<file path="src/rtl/cla_pipe_addsub_if.sv">
// rtl/cla_pipe_addsub_if.sv - operand/result handshake bundle for cla_pipe_addsub
interface cla_pipe_addsub_if #(
  parameter int WIDTH = 64
);
  logic             in_valid;
  logic             in_ready;
  logic [WIDTH-1:0] in_a;
  logic [WIDTH-1:0] in_b;
  logic             in_cin;
  logic             in_sub;
  logic             out_valid;
  logic             out_ready;
  logic [WIDTH-1:0] out_sum;
  logic             out_cout;
  logic             out_ovf;

  modport master (
    output in_valid, in_a, in_b, in_cin, in_sub, out_ready,
    input  in_ready, out_valid, out_sum, out_cout, out_ovf
  );

  modport slave (
    input  in_valid, in_a, in_b, in_cin, in_sub, out_ready,
    output in_ready, out_valid, out_sum, out_cout, out_ovf
  );
endinterface

</file>
<file path="src/rtl/cla_pipe_addsub.sv">
// rtl/cla_pipe_addsub.sv - pipelined segmented carry-lookahead adder/subtractor
// Define CLA_SAT_EN to clamp out_sum to signed max/min on overflow.
module cla_pipe_addsub #(
  parameter int WIDTH  = 64,
  parameter int STAGES = 4
) (
  input logic              clk,
  input logic              rst,
  cla_pipe_addsub_if.slave bus
);
  localparam int SEG = WIDTH / STAGES;
  localparam int NG  = SEG / 4;

  // Each stage carries the whole operand pair forward; segments beyond k are still unsummed.
  typedef struct packed {
    logic [WIDTH-1:0] a;
    logic [WIDTH-1:0] b;
    logic [WIDTH-1:0] sum;
    logic             c;
    logic             cm;
  } stage_t;

  // Returns {carry out, carry into top bit, sum} for one segment.
  function automatic logic [SEG+1:0] seg_add(input logic [SEG-1:0] a,
                                             input logic [SEG-1:0] b,
                                             input logic           cin);
    logic [SEG-1:0] p;
    logic [SEG-1:0] g;
    logic [SEG:0]   c;
    logic [NG-1:0]  gp;
    logic [NG-1:0]  gg;
    logic [NG:0]    gc;
    p = a ^ b;
    g = a & b;
    for (int j = 0; j < NG; j++) begin
      gp[j] = &p[4*j +: 4];
      gg[j] = g[4*j+3] | (p[4*j+3] & g[4*j+2]) | (p[4*j+3] & p[4*j+2] & g[4*j+1])
            | (p[4*j+3] & p[4*j+2] & p[4*j+1] & g[4*j]);
    end
    gc[0] = cin;
    for (int j = 0; j < NG; j++) gc[j+1] = gg[j] | (gp[j] & gc[j]);
    for (int j = 0; j < NG; j++) begin
      c[4*j] = gc[j];
      for (int i = 0; i < 3; i++) c[4*j+i+1] = g[4*j+i] | (p[4*j+i] & c[4*j+i]);
    end
    c[SEG] = gc[NG];
    return {c[SEG], c[SEG-1], p ^ c[SEG-1:0]};
  endfunction

  stage_t            stage_q [STAGES];
  stage_t            stage_d [STAGES];
  logic [STAGES-1:0] vld_q;
  logic [STAGES-1:0] vld_d;
  logic              adv;

  assign adv          = ~vld_q[STAGES-1] | bus.out_ready;
  assign bus.in_ready = adv;

  always_comb begin
    vld_d    = '0;
    vld_d[0] = bus.in_valid;
    for (int k = 1; k < STAGES; k++) vld_d[k] = vld_q[k-1];
  end

  always_comb begin
    stage_t         src;
    logic [SEG+1:0] res;
    src = '0;
    res = '0;
    for (int k = 0; k < STAGES; k++) begin
      if (k == 0) begin
        src.a   = bus.in_a;
        src.b   = bus.in_b ^ {WIDTH{bus.in_sub}};
        src.sum = '0;
        src.c   = bus.in_cin;
        src.cm  = 1'b0;
      end else begin
        src = stage_q[(k == 0) ? 0 : k-1];
      end
      res                         = seg_add(src.a[k*SEG +: SEG], src.b[k*SEG +: SEG], src.c);
      stage_d[k]                  = src;
      stage_d[k].sum[k*SEG +: SEG] = res[SEG-1:0];
      stage_d[k].cm               = res[SEG];
      stage_d[k].c                = res[SEG+1];
    end
`ifdef CLA_SAT_EN
    // Operands share a sign on overflow, so operand A's MSB gives the true result's sign.
    if (stage_d[STAGES-1].c ^ stage_d[STAGES-1].cm)
      stage_d[STAGES-1].sum = stage_d[STAGES-1].a[WIDTH-1] ? {1'b1, {(WIDTH-1){1'b0}}}
                                                           : {1'b0, {(WIDTH-1){1'b1}}};
`endif
  end

  // Stages only load on a valid beat so the outputs keep the last result across bubbles.
  always_ff @(posedge clk) begin
    if (rst) begin
      vld_q <= '0;
      for (int k = 0; k < STAGES; k++) stage_q[k] <= '0;
    end else if (adv) begin
      vld_q <= vld_d;
      for (int k = 0; k < STAGES; k++) begin
        if (vld_d[k]) stage_q[k] <= stage_d[k];
      end
    end
  end

  assign bus.out_valid = vld_q[STAGES-1];
  assign bus.out_sum   = stage_q[STAGES-1].sum;
  assign bus.out_cout  = stage_q[STAGES-1].c;
  assign bus.out_ovf   = stage_q[STAGES-1].c ^ stage_q[STAGES-1].cm;
endmodule

</file>
<file path="src/flat_wrapper.sv">
// flat-port wrapper written by rule: the top's interface ports become plain ports
module cla_pipe_addsub_flat 
#(
  parameter int WIDTH  = 64,
  parameter int STAGES = 4
)
  (clk, rst, bus_in_valid, bus_in_a, bus_in_b, bus_in_cin, bus_in_sub, bus_out_ready, bus_in_ready, bus_out_valid, bus_out_sum, bus_out_cout, bus_out_ovf);
  cla_pipe_addsub_if #(.WIDTH(WIDTH)) bus_i ();
  input logic clk;
  input logic rst;
  input wire logic [$bits(bus_i.in_valid)-1:0] bus_in_valid;
  input wire logic [$bits(bus_i.in_a)-1:0] bus_in_a;
  input wire logic [$bits(bus_i.in_b)-1:0] bus_in_b;
  input wire logic [$bits(bus_i.in_cin)-1:0] bus_in_cin;
  input wire logic [$bits(bus_i.in_sub)-1:0] bus_in_sub;
  input wire logic [$bits(bus_i.out_ready)-1:0] bus_out_ready;
  output wire logic [$bits(bus_i.in_ready)-1:0] bus_in_ready;
  output wire logic [$bits(bus_i.out_valid)-1:0] bus_out_valid;
  output wire logic [$bits(bus_i.out_sum)-1:0] bus_out_sum;
  output wire logic [$bits(bus_i.out_cout)-1:0] bus_out_cout;
  output wire logic [$bits(bus_i.out_ovf)-1:0] bus_out_ovf;
  assign bus_i.in_valid = bus_in_valid;
  assign bus_i.in_a = bus_in_a;
  assign bus_i.in_b = bus_in_b;
  assign bus_i.in_cin = bus_in_cin;
  assign bus_i.in_sub = bus_in_sub;
  assign bus_i.out_ready = bus_out_ready;
  assign bus_in_ready = bus_i.in_ready;
  assign bus_out_valid = bus_i.out_valid;
  assign bus_out_sum = bus_i.out_sum;
  assign bus_out_cout = bus_i.out_cout;
  assign bus_out_ovf = bus_i.out_ovf;
  cla_pipe_addsub #(.WIDTH(WIDTH), .STAGES(STAGES)) u_core (.clk(clk), .rst(rst), .bus(bus_i));
endmodule
</file>
<file path="config.mk">
export PLATFORM = asap7
export DESIGN_NAME = cla_pipe_addsub_flat
export DESIGN_NICKNAME = d
export VERILOG_FILES = /design/src/rtl/cla_pipe_addsub_if.sv /design/src/rtl/cla_pipe_addsub.sv /design/src/flat_wrapper.sv
export SDC_FILE = /design/constraint.sdc
export NUM_CORES = 1
export LEC_CHECK = 0
export BUFFER_PORTS_ARGS = -buffer_cell BUFx2_ASAP7_75t_R
export CAP_MARGIN = 0
export CORE_MARGIN = 1
export CORE_UTILIZATION = 38
export CORNER = BC
export DETAILED_ROUTE_END_ITERATION = 7
export HOLD_SLACK_MARGIN = 15.0
export PLACE_DENSITY = 0.67
export SYNTH_ARGS = -nofsm -noshare
export SYNTH_HDL_FRONTEND = slang
export SYNTH_SLANG_ARGS = --single-unit
</file>
<file path="constraint.sdc">
# times in ps, capacitances in fF
create_clock -name clk -period 452 [get_ports clk]
set_input_delay 0 -clock clk [delete_from_list [all_inputs] [get_ports clk]]
set_output_delay 0 -clock clk [all_outputs]
set_load 3 [all_outputs]
</file>
==> metrics.yaml, run 1 <==
outcome: "finished, final reports clean"
fillCellCount: 2379
path_class: "reg -> reg"
fmax_mhz: 2710
power_density_nw_per_um2: 9370
grt_pass1_wl_mm: 6.91
worstPathArrival_ps: 423
cts_sinks: 361
yosysWarnings: 1
drt_iter0_drc: 354
netlist_instances: 1376
firstDrtPassIters: 4
fin_cells: 2384
ir_drop_v: 0.00340
ctsResizeCount: 0
root_buffer: "BUFx8"
netlist-cell-type-count: 34
multi_input_area_sq_um: 90.6
placed_area_sq_um: 228
globalplace.congestion: 0.536
place_inst: 1618
cts_tree: "done"
hp-class: "in -> reg"
avgRoutedWirePerCell_um: 2.14
num_rows: 88
start_util_pct: 38.4
ios: 202
syn-mean-instance-area_sq_um: 0.158
ys.flop_type: "DFFHQNx1"
insertion_delay_ps: 71
yosysSeqAreaShare_pct: 48.3
cp-end-kind: "register"
io_buffer_count: 201
ys_async_sr_fraction_pct: 0
ys_seq_elements: 361
required_ps: 506
seqCellArea_sq_um: 105
min_period_ps: 370
worst_pin_slew_ps: 234
htree_levels: 1
synth_area_sq_um: 218
drtAntennaViolNets: 0
cp-start-kind: "register"
fin_worst_skew_ps: 9.91
drive_gt1_share_pct: 52.4
clockBufferDepth: 3
drc: 0
via_per_inst: 6.75
die_x_um: 25.9
area_growth_pct: 33.1
period_share_pct: 81.7
fin_util_pct: 51.1
tns_ps: 0
cp_max_fo: 2
grt_max_degree: 82
wirelength_mm: 5.09
rsz0062_at_grt: "no"
power.leakage_nw: 169
first_global_vias: 13900
dpl.hpwl_mm: 2.95
drv_cap: 0
route.vias.total: 16100
setup_viol: 0
drv_slew: 0
dpl_worst_slack_ps: 83.0
nNetsFinal: 2379
finalInstanceArea_sq_um: 290
dieArea_sq_um: 673
hold_violations: 0
path_clk_slew_ps: 14
core_sq_um: 567
numCtsBuffers: 20
slew_headroom_pct: 26.8
die_y_um: 25.9
timing.final.ws_setup_ps: 82.5
syn_nets: 1560
gr-total-overflow: 0
antenna_cells: 0
grt.total_usage_pct: 7.72
[repair_timing]
| action | in CTS | in global routing |
|---|---|---|
| endpoints found under the hold margin | 181 | 127 |
| hold buffers | 333 | 398 |
| setup buffers | 0 | 0 |
[metal layers]
metal  global-route usage (%)  vias up  routed length [um]
M7                          0        -                   0
M6                          0        0                   0
M5                       1.85        0                 186
M4                       1.59      193                 354
M3                       16.8      848                2770
M2                       17.1     8862                1780
M1                          -     6182                   -
[placed cells by master (no fill, tap or decap), types with 2 or more instances in the layout]
cell        n
AO221x1     4
AND2x2      5
NAND2x1    11
INVx6       2
OR3x2       2
OA211x2     5
BUFx16f    18
AOI21x1     3
BUFx6f      8
AO21x2      4
INVx5       3
FAx1       50
BUFx8       3
NOR2x1      5
AND4x1      2
DFFHQNx1  361
AND3x1      3
OR2x2       6
OR3x4       2
MAJx2      26
OAI21x1     6
AND5x1      3
AO22x1      2
OR3x1       5
AO21x1      9
BUFx2     936
BUFx4f      2
OAI22x1   292
AO32x1     67
XNOR2x2    70
XOR2x2     41
BUFx3      16
INVx1     224
[registers in the layout (all words and copies together), names as in the netlist]
signal and flops:
u_core.vld_q 4, u_core.stage_q 357
[synthesized netlist by cell type, types with 6 or more instances]
master,instances,share of area (%)
OR2x2,6,0.24
AO32x1,67,3.6
OR3x1,8,0.32
NAND2x1,12,0.48
OAI21x1,6,0.32
DFFHQNx1,361,48
BUFx2,131,4.4
FAx1,50,4.7
AO21x1,12,0.48
INVx1,224,4.5
XNOR2x2,70,5.2
OAI22x1,292,20
MAJx2,26,1.6
XOR2x2,41,3.0
BUFx3,24,0.96
[final cells by class]
class,count,share of cell area (%)
clock inverter,7,0.377
sequential,361,36.3
multi-input combinational,630,31.3
tap,176,1.77
inverter,225,3.40
timing repair buffer,957,24.4
clock buffer,28,2.50
[worst max-delay path, cell delays in order (launching register included)]
cell and delay (ps):
DFFHQNx1 42, INVx1 11, FAx1 23, MAJx2 22, MAJx2 19, AO21x1 17
OAI21x1 13, AO221x1 32, AO21x1 24, FAx1 17, INVx1 13, FAx1 18
INVx1 13, FAx1 17, INVx1 13, FAx1 39, OAI22x1 16
[final timing paths]
path	cells past startpoint	slack (ps)	from	end
max	16	82	u_core.stage_q[0][1]	u_core.stage_q[1][33]
min reg2reg	1	29	u_core.stage_q[0][177]	u_core.stage_q[1][177]
max reg2reg	16	82	u_core.stage_q[0][1]	u_core.stage_q[1][33]
min	8	13	bus_in_a[15]	u_core.stage_q[0][17]
[through the flow]
stage	hold WS [ps]	power [mW]
after detailed placement	17.9	1.66
final	13.3	2.72
after floorplan	6.02	1.60
after global placement	17.8	1.65
after global routing	11.5	2.78
after CTS	-41.9	2.62
[logic make-up (layout without fill, tap and decap cells)]
family          Yosys count  after routing  share of synthesized area, %
buf+inv                 385           1217                          10.2
fa+ha+maj                76             76                          6.25
flops                   361            361                          48.3
xor+xnor                112            112                          8.25
compound gates          395            395                          25.0
simple gates             47             47                          2.01
[power breakdown]
| group | internal [mW] | leakage [nW] | switching (mW) |
|---|---|---|---|
| Combinational | 0.278 | 102 | 0.215 |
| Clock | 0.463 | 7.94 | 0.449 |
| Sequential | 1.27 | 59.2 | 0.0442 |
| Total | 2.01 | 169 | 0.709 |
Power figures use the tool's default switching activity.
==> run 2: changes to the inputs <==
clock period = 360 ps   (was 452 ps; I/O delays follow)
==> run 2 against run 1 <==
Sequential power grew 26%. Critical path depth is the same. Worst hold slack gained 4.0 ps. Via count shrank 1.9%. Utilization grew 0.12 points. Critical endpoint unchanged. Largest cell class unchanged. Largest power group unchanged.
==> metrics.yaml, run 2 (synthesis results as in run 1) <==
outcome: "finished, final reports clean"
reg2regPathDepth: 16  # unchanged
insertion_delay_ps: 69  # -3 ps
numCtsBuffers: 20  # unchanged
grt_pass1_wl_mm: 6.82  # -1.3%
required_ps: 414  # -92 ps
worst_pin_slew_ps: 194  # -39.9 ps
wl_m4_um: 326  # -7.9%
path_class: "reg -> reg"
firstDrtPassIters: 6  # +2
drv_slew: 0  # unchanged
layout_common_cells: "BUFx2 (904), DFFHQNx1 (361), OAI22x1 (292)"
fin_worst_skew_ps: 7.80  # -2.11 ps
start_util_pct: 38.4  # unchanged
cpMostUsedCell: "FAx1"
p_total_mw: 3.45  # +27%
placed_area_sq_um: 229  # +0.43%
area_growth_pct: 33.4
avgRoutedWirePerCell_um: 2.11  # -1.3%
drtAntennaViolNets: 0  # unchanged
num_rows: 88  # unchanged
cpPeakStageDelay_ps: 40  # -2 ps
largest_reg_flops: 357  # unchanged
first_global_vias: 13700  # -2.0%
drive_gt1_share_pct: 52.7  # +0.25 points
via_per_inst: 6.62  # -1.9%
core_sq_um: 567  # unchanged
rsz0062_at_grt: "yes"
drc: 0  # unchanged
htree_levels: 1  # unchanged
hold_depth: 8  # unchanged
ios: 202  # unchanged
antenna_cells: 0  # unchanged
wl_m3_mm: 2.66  # -3.8%
grt_max_degree: 68  # -17%
slowest_stage: "DFFHQNx1"
hold_violations: 0  # unchanged
drv_cap: 0  # unchanged
slew_headroom_pct: 39.2  # +12 points
whs_ps: 17.3  # +4.01 ps
fillCellCount: 2317  # -2.6%
layout_commonest_cell: "BUFx2"
m2_length_mm: 1.82  # +1.8%
min_period_ps: 350  # -19.5 ps
cp-end-kind: "register"
nNetsFinal: 2377  # -0.084%
power.leakage_nw: 171  # +1.6%
ir_drop_v: 0.00496  # +46%
path_clk_slew_ps: 15  # about the same
setup_viol: 0  # unchanged
wirelength_mm: 5.02  # -1.3%
finalInstanceArea_sq_um: 291  # +0.23%
cts_sinks: 361  # unchanged
dpl.hpwl_mm: 2.94  # -0.35%
worstPathCellList: "INVx1 > FAx1 > MAJx2 > MAJx2 > AO21x1 > OAI21x1 > AO221x2 > AO21x1 > FAx1 > INVx1 > FAx1 > INVx1 > FAx1 > INVx1 > FAx1 > OAI22x1"
die_y_um: 25.9  # unchanged
worstPathArrival_ps: 404  # -19 ps
io_buffer_count: 201  # unchanged
period_share_pct: 97.2  # +15 points
cp-start-kind: "register"
root_buffer: "BUFx8"
reg_top3: "u_core.stage_q (357), u_core.vld_q (4)"
route.vias.total: 15800  # -1.9%
cp_max_fo: 2  # unchanged
clockBufferDepth: 3  # unchanged
crit_family: "adder cells"
die_x_um: 25.9  # unchanged
grt.total_usage_pct: 7.67  # -0.047 points
fmax_mhz: 2860  # +5.6%
gr-total-overflow: 0  # unchanged
hp-class: "in -> reg"
crit_cells: 16  # unchanged
globalplace.congestion: 0.540  # +0.75%
cp_num_buf_inv: 4  # unchanged
tns_ps: 0  # unchanged
drt_iter0_drc: 328  # -7.3%
cts_tree: "done"
dieArea_sq_um: 673  # unchanged
power_density_nw_per_um2: 11900  # +27%
regMostFlops: "u_core.stage_q"
-- run 2: metal layers --
layer  GRT usage, %  up-vias  share of wire [%]
M7                0        -                  0
M6                0        0                  0
M5             1.75        0                4.4
M4             1.52      180                6.5
M3             16.5      773                 53
M2             17.3     8649                 36
M1                -     6178                  -
-- run 2: cell type report --
| type | instances | area (sq um) | share of cell area (%) |
|---|---|---|---|
| tap | 176 | 5.13 | 1.77 |
| clock buffer | 30 | 8.09 | 2.78 |
| multi-input combinational | 630 | 90.7 | 31.2 |
| sequential | 361 | 105 | 36.2 |
| clock inverter | 6 | 0.642 | 0.221 |
| inverter | 225 | 9.91 | 3.41 |
| timing repair buffer | 955 | 71.0 | 24.4 |
-- run 2: stage by stage --
stage,instances,util (%),setup slack (ps)
2_1_floorplan,1376,-,-5.98
3_5_place_dp,1630,40.4,3.47
3_3_place_gp,1630,40.4,6.40
4_1_cts,2008,46.4,0.754
6_report,2383,51.3,10.0
5_1_grt,2383,51.3,-1.61
-- run 2: report_power, final --
part           switching (mW)  internal (mW)
Clock                   0.547          0.643
Sequential             0.0560           1.59
Combinational           0.267          0.347
-- run 2: final timing paths --
path,start,endpoint,slack (ps)
worst max-delay path,u_core.stage_q[0][1],u_core.stage_q[1][33],10
worst min-delay path,bus_in_a[23],u_core.stage_q[0][153],17
worst max register to register,u_core.stage_q[0][1],u_core.stage_q[1][33],10
worst min register to register,u_core.stage_q[0][177],u_core.stage_q[1][177],30
-- run 2: what timing repair did --
| action | CTS | global route |
|---|---|---|
| setup endpoints to repair | 3 | 3 |
| setup buffers | 5 | 10 |
| hold buffers | 337 | 365 |
| resized for setup | 2 | 4 |
| endpoints found under the hold margin | 260 | 122 |
| pin swaps | 10 | 12 |
-- run 2: tightest hold or removal path: stages --
cell	delay [ps]
BUFx2	10
BUFx2	12
BUFx2	12
BUFx2	12
BUFx2	12
BUFx2	12
AO32x1	16
BUFx2	13
==> run 3: changes to the inputs <==
HOLD_SLACK_MARGIN = 6.0   (was 15.0)
PLACE_DENSITY = 0.63   (was 0.67)
==> run 3 against run 2 <==
Via count decreased by 1.9%. Final cell count down 1.7%. Setup slack lost 3.0 ps. Wire length down 4.1%. Die area stayed put. Combinational power is 3% lower. Non-clock buffer count shrank 41. Clock skew about the same. Utilization shrank 0.36 points. Count of clock-buffer cells in the layout grew 1. Sequential cell count unchanged. Largest power group unchanged. Largest cell class unchanged.
==> metrics.yaml, run 3 (synthesis results as in run 1) <==
power_density_nw_per_um2: 12200  # +2.6%
path_class: "reg -> reg"
wl_m3_mm: 2.57  # -3.3%
rr_startpoint: "u_core.stage_q[1][162]"
cp-start-kind: "register"
drt_iter0_drc: 372  # +13%
rsz0062_at_grt: "yes"
dpl.hpwl_mm: 2.95  # +0.33%
outcome: "finished, final reports clean"
slew_headroom_pct: 41.5  # +2.2 points
antenna_cells: 0  # unchanged
ir_drop_v: 0.00462  # -6.7%
htree_levels: 1  # unchanged
core_sq_um: 567  # unchanged
drive_gt1_share_pct: 51.8  # -0.94 points
grt_busiest_layer: "M2"
insertion_delay_ps: 71  # +2 ps
layout_common_cells: "BUFx2 (859), DFFHQNx1 (361), OAI22x1 (292)"
seqCellArea_sq_um: 105  # unchanged
grt.m4_usage_pct: 1.61  # +0.086 points
num_rows: 88  # unchanged
grt_max_degree: 67  # -1.5%
root_buffer: "BUFx8"
grt_pass1_wl_mm: 6.71  # -1.6%
layout_commonest_cell: "BUFx2"
worstPathArrival_ps: 407  # +3 ps
wirelength_mm: 4.82  # -4.1%
cp-end-kind: "register"
largest_reg_flops: 357  # unchanged
hp-class: "in -> reg"
cp_max_fo: 2  # unchanged
finalInstanceArea_sq_um: 289  # -0.70%
drc: 0  # unchanged
clockBufferDepth: 3  # unchanged
route.vias.total: 15500  # -1.9%
rrSetupSlack_ps: 7  # -3 ps
required_ps: 414  # about the same
drtAntennaViolNets: 0  # unchanged
reg2regPathDepth: 16  # unchanged
use_m3_pct: 16.2  # -0.22 points
tns_ps: 0  # unchanged
placed_area_sq_um: 230  # about the same
avgRoutedWirePerCell_um: 2.06  # -2.4%
fillCellCount: 2466  # +6.4%
first_global_vias: 13700  # -0.0073%
period_share_pct: 98.0  # +0.84 points
grt.total_usage_pct: 7.51  # -0.16 points
wl_m4_um: 306  # -6.1%
cts_tree: "done"
fmax_mhz: 2830  # -0.85%
min_period_ps: 353  # +3.02 ps
whs_ps: 7.57  # -9.71 ps
min_from: "bus_in_b[10]"
gr-total-overflow: 0  # unchanged
multi_input_area_sq_um: 90.7  # unchanged
whs_endpoint: "u_core.stage_q[0][12]"
io_buffer_count: 201  # unchanged
dieArea_sq_um: 673  # unchanged
start_util_pct: 38.4  # unchanged
area_growth_pct: 32.4
globalplace.congestion: 0.530  # -1.9%
via_per_inst: 6.61  # -0.22%
die_x_um: 25.9  # unchanged
m2_length_mm: 1.75  # -3.9%
cts_sinks: 361  # unchanged
use_m2_pct: 16.7  # -0.67 points
fin_worst_skew_ps: 7.75  # -0.0446 ps
setup_viol: 0  # unchanged
nNetsFinal: 2336  # -1.7%
r2r_end: "u_core.stage_q[2][49]"
reg_top3: "u_core.stage_q (357), u_core.vld_q (4)"
drv_slew: 0  # unchanged
firstDrtPassIters: 4  # -2
worst_pin_slew_ps: 187  # -7.14 ps
path_clk_slew_ps: 15  # about the same
ios: 202  # unchanged
crit_start: "u_core.stage_q[1][162]"
hold_depth: 6  # -2
power.leakage_nw: 171  # -0.28%
numCtsBuffers: 20  # unchanged
drv_cap: 0  # unchanged
regMostFlops: "u_core.stage_q"
die_y_um: 25.9  # unchanged
hold_violations: 0  # unchanged
==> run 3: report_power, final <==
group	total (mW)	switching, mW	internal, mW
Combinational	0.598	0.261	0.336
Sequential	1.65	0.0553	1.59
Clock	1.27	0.556	0.719
Total	3.52	0.873	2.65
==> run 3: what timing repair did <==
action,in CTS,in global routing
setup endpoints to repair,3,3
pin swaps,7,13
gates resized for setup,2,3
hold buffers,337,321
endpoints found under the hold margin,175,119
setup buffers,4,11
==> run 3: area by class of cell <==
cell class | count | area share, %
repair buffers | 914 | 23.5
well taps | 176 | 1.78
flip-flops and latches | 361 | 36.5
clock inverters | 5 | 0.258
clock buffers | 31 | 3.11
inverters | 225 | 3.43
multi-input cells | 630 | 31.4
==> run 3: worst max-delay path, cell delays in order (launching register included) <==
cell,delay [ps]
DFFHQNx1,43
INVx2,9
FAx1,23
MAJx2,22
MAJx2,19
AO21x1,16
OAI21x1,10
AO221x1,30
AO21x2,23
FAx1,16
INVx1,13
FAx1,17
INVx1,13
FAx1,17
INVx1,13
FAx1,38
OAI22x1,14
==> run 3: per-layer routing <==
| layer | up-vias | part of all wire [%] |
|---|---|---|
| M1 | 6099 | - |
| M2 | 8515 | 36 |
| M3 | 692 | 53 |
| M4 | 169 | 6.3 |
| M5 | 0 | 4.0 |
| M6 | 0 | 0 |
| M7 | - | 0 |
==> run 3: stage by stage <==
stage / cells / setup WS (ps) / power, mW / util, %
final: 2342 / 7.03 / 3.52 / 50.9
after global routing: 2342 / -3.94 / 3.59 / 50.9
after CTS: 2010 / 0.181 / 3.42 / 46.6
after detailed placement: 1633 / 2.56 / 2.08 / 40.5
after global placement: 1633 / 5.57 / 2.08 / 40.5
after floorplan: 1376 / -5.98 / 2.01 / -
==> run 3: how the worst max path moves through the flow <==
| stage | endpoint | slack [ps] | depth (start not counted) |
|---|---|---|---|
| CTS | u_core.stage_q[1][33] | 0.2 | 16 |
| global placement | u_core.stage_q[1][33] | 6 | 16 |
| global route | u_core.stage_q[2][49] | -4 | 16 |
| floorplan | u_core.stage_q[0][17] | -6 | 18 |
| finish | u_core.stage_q[2][49] | 7 | 16 |
| detailed placement | u_core.stage_q[1][33] | 3 | 16 |
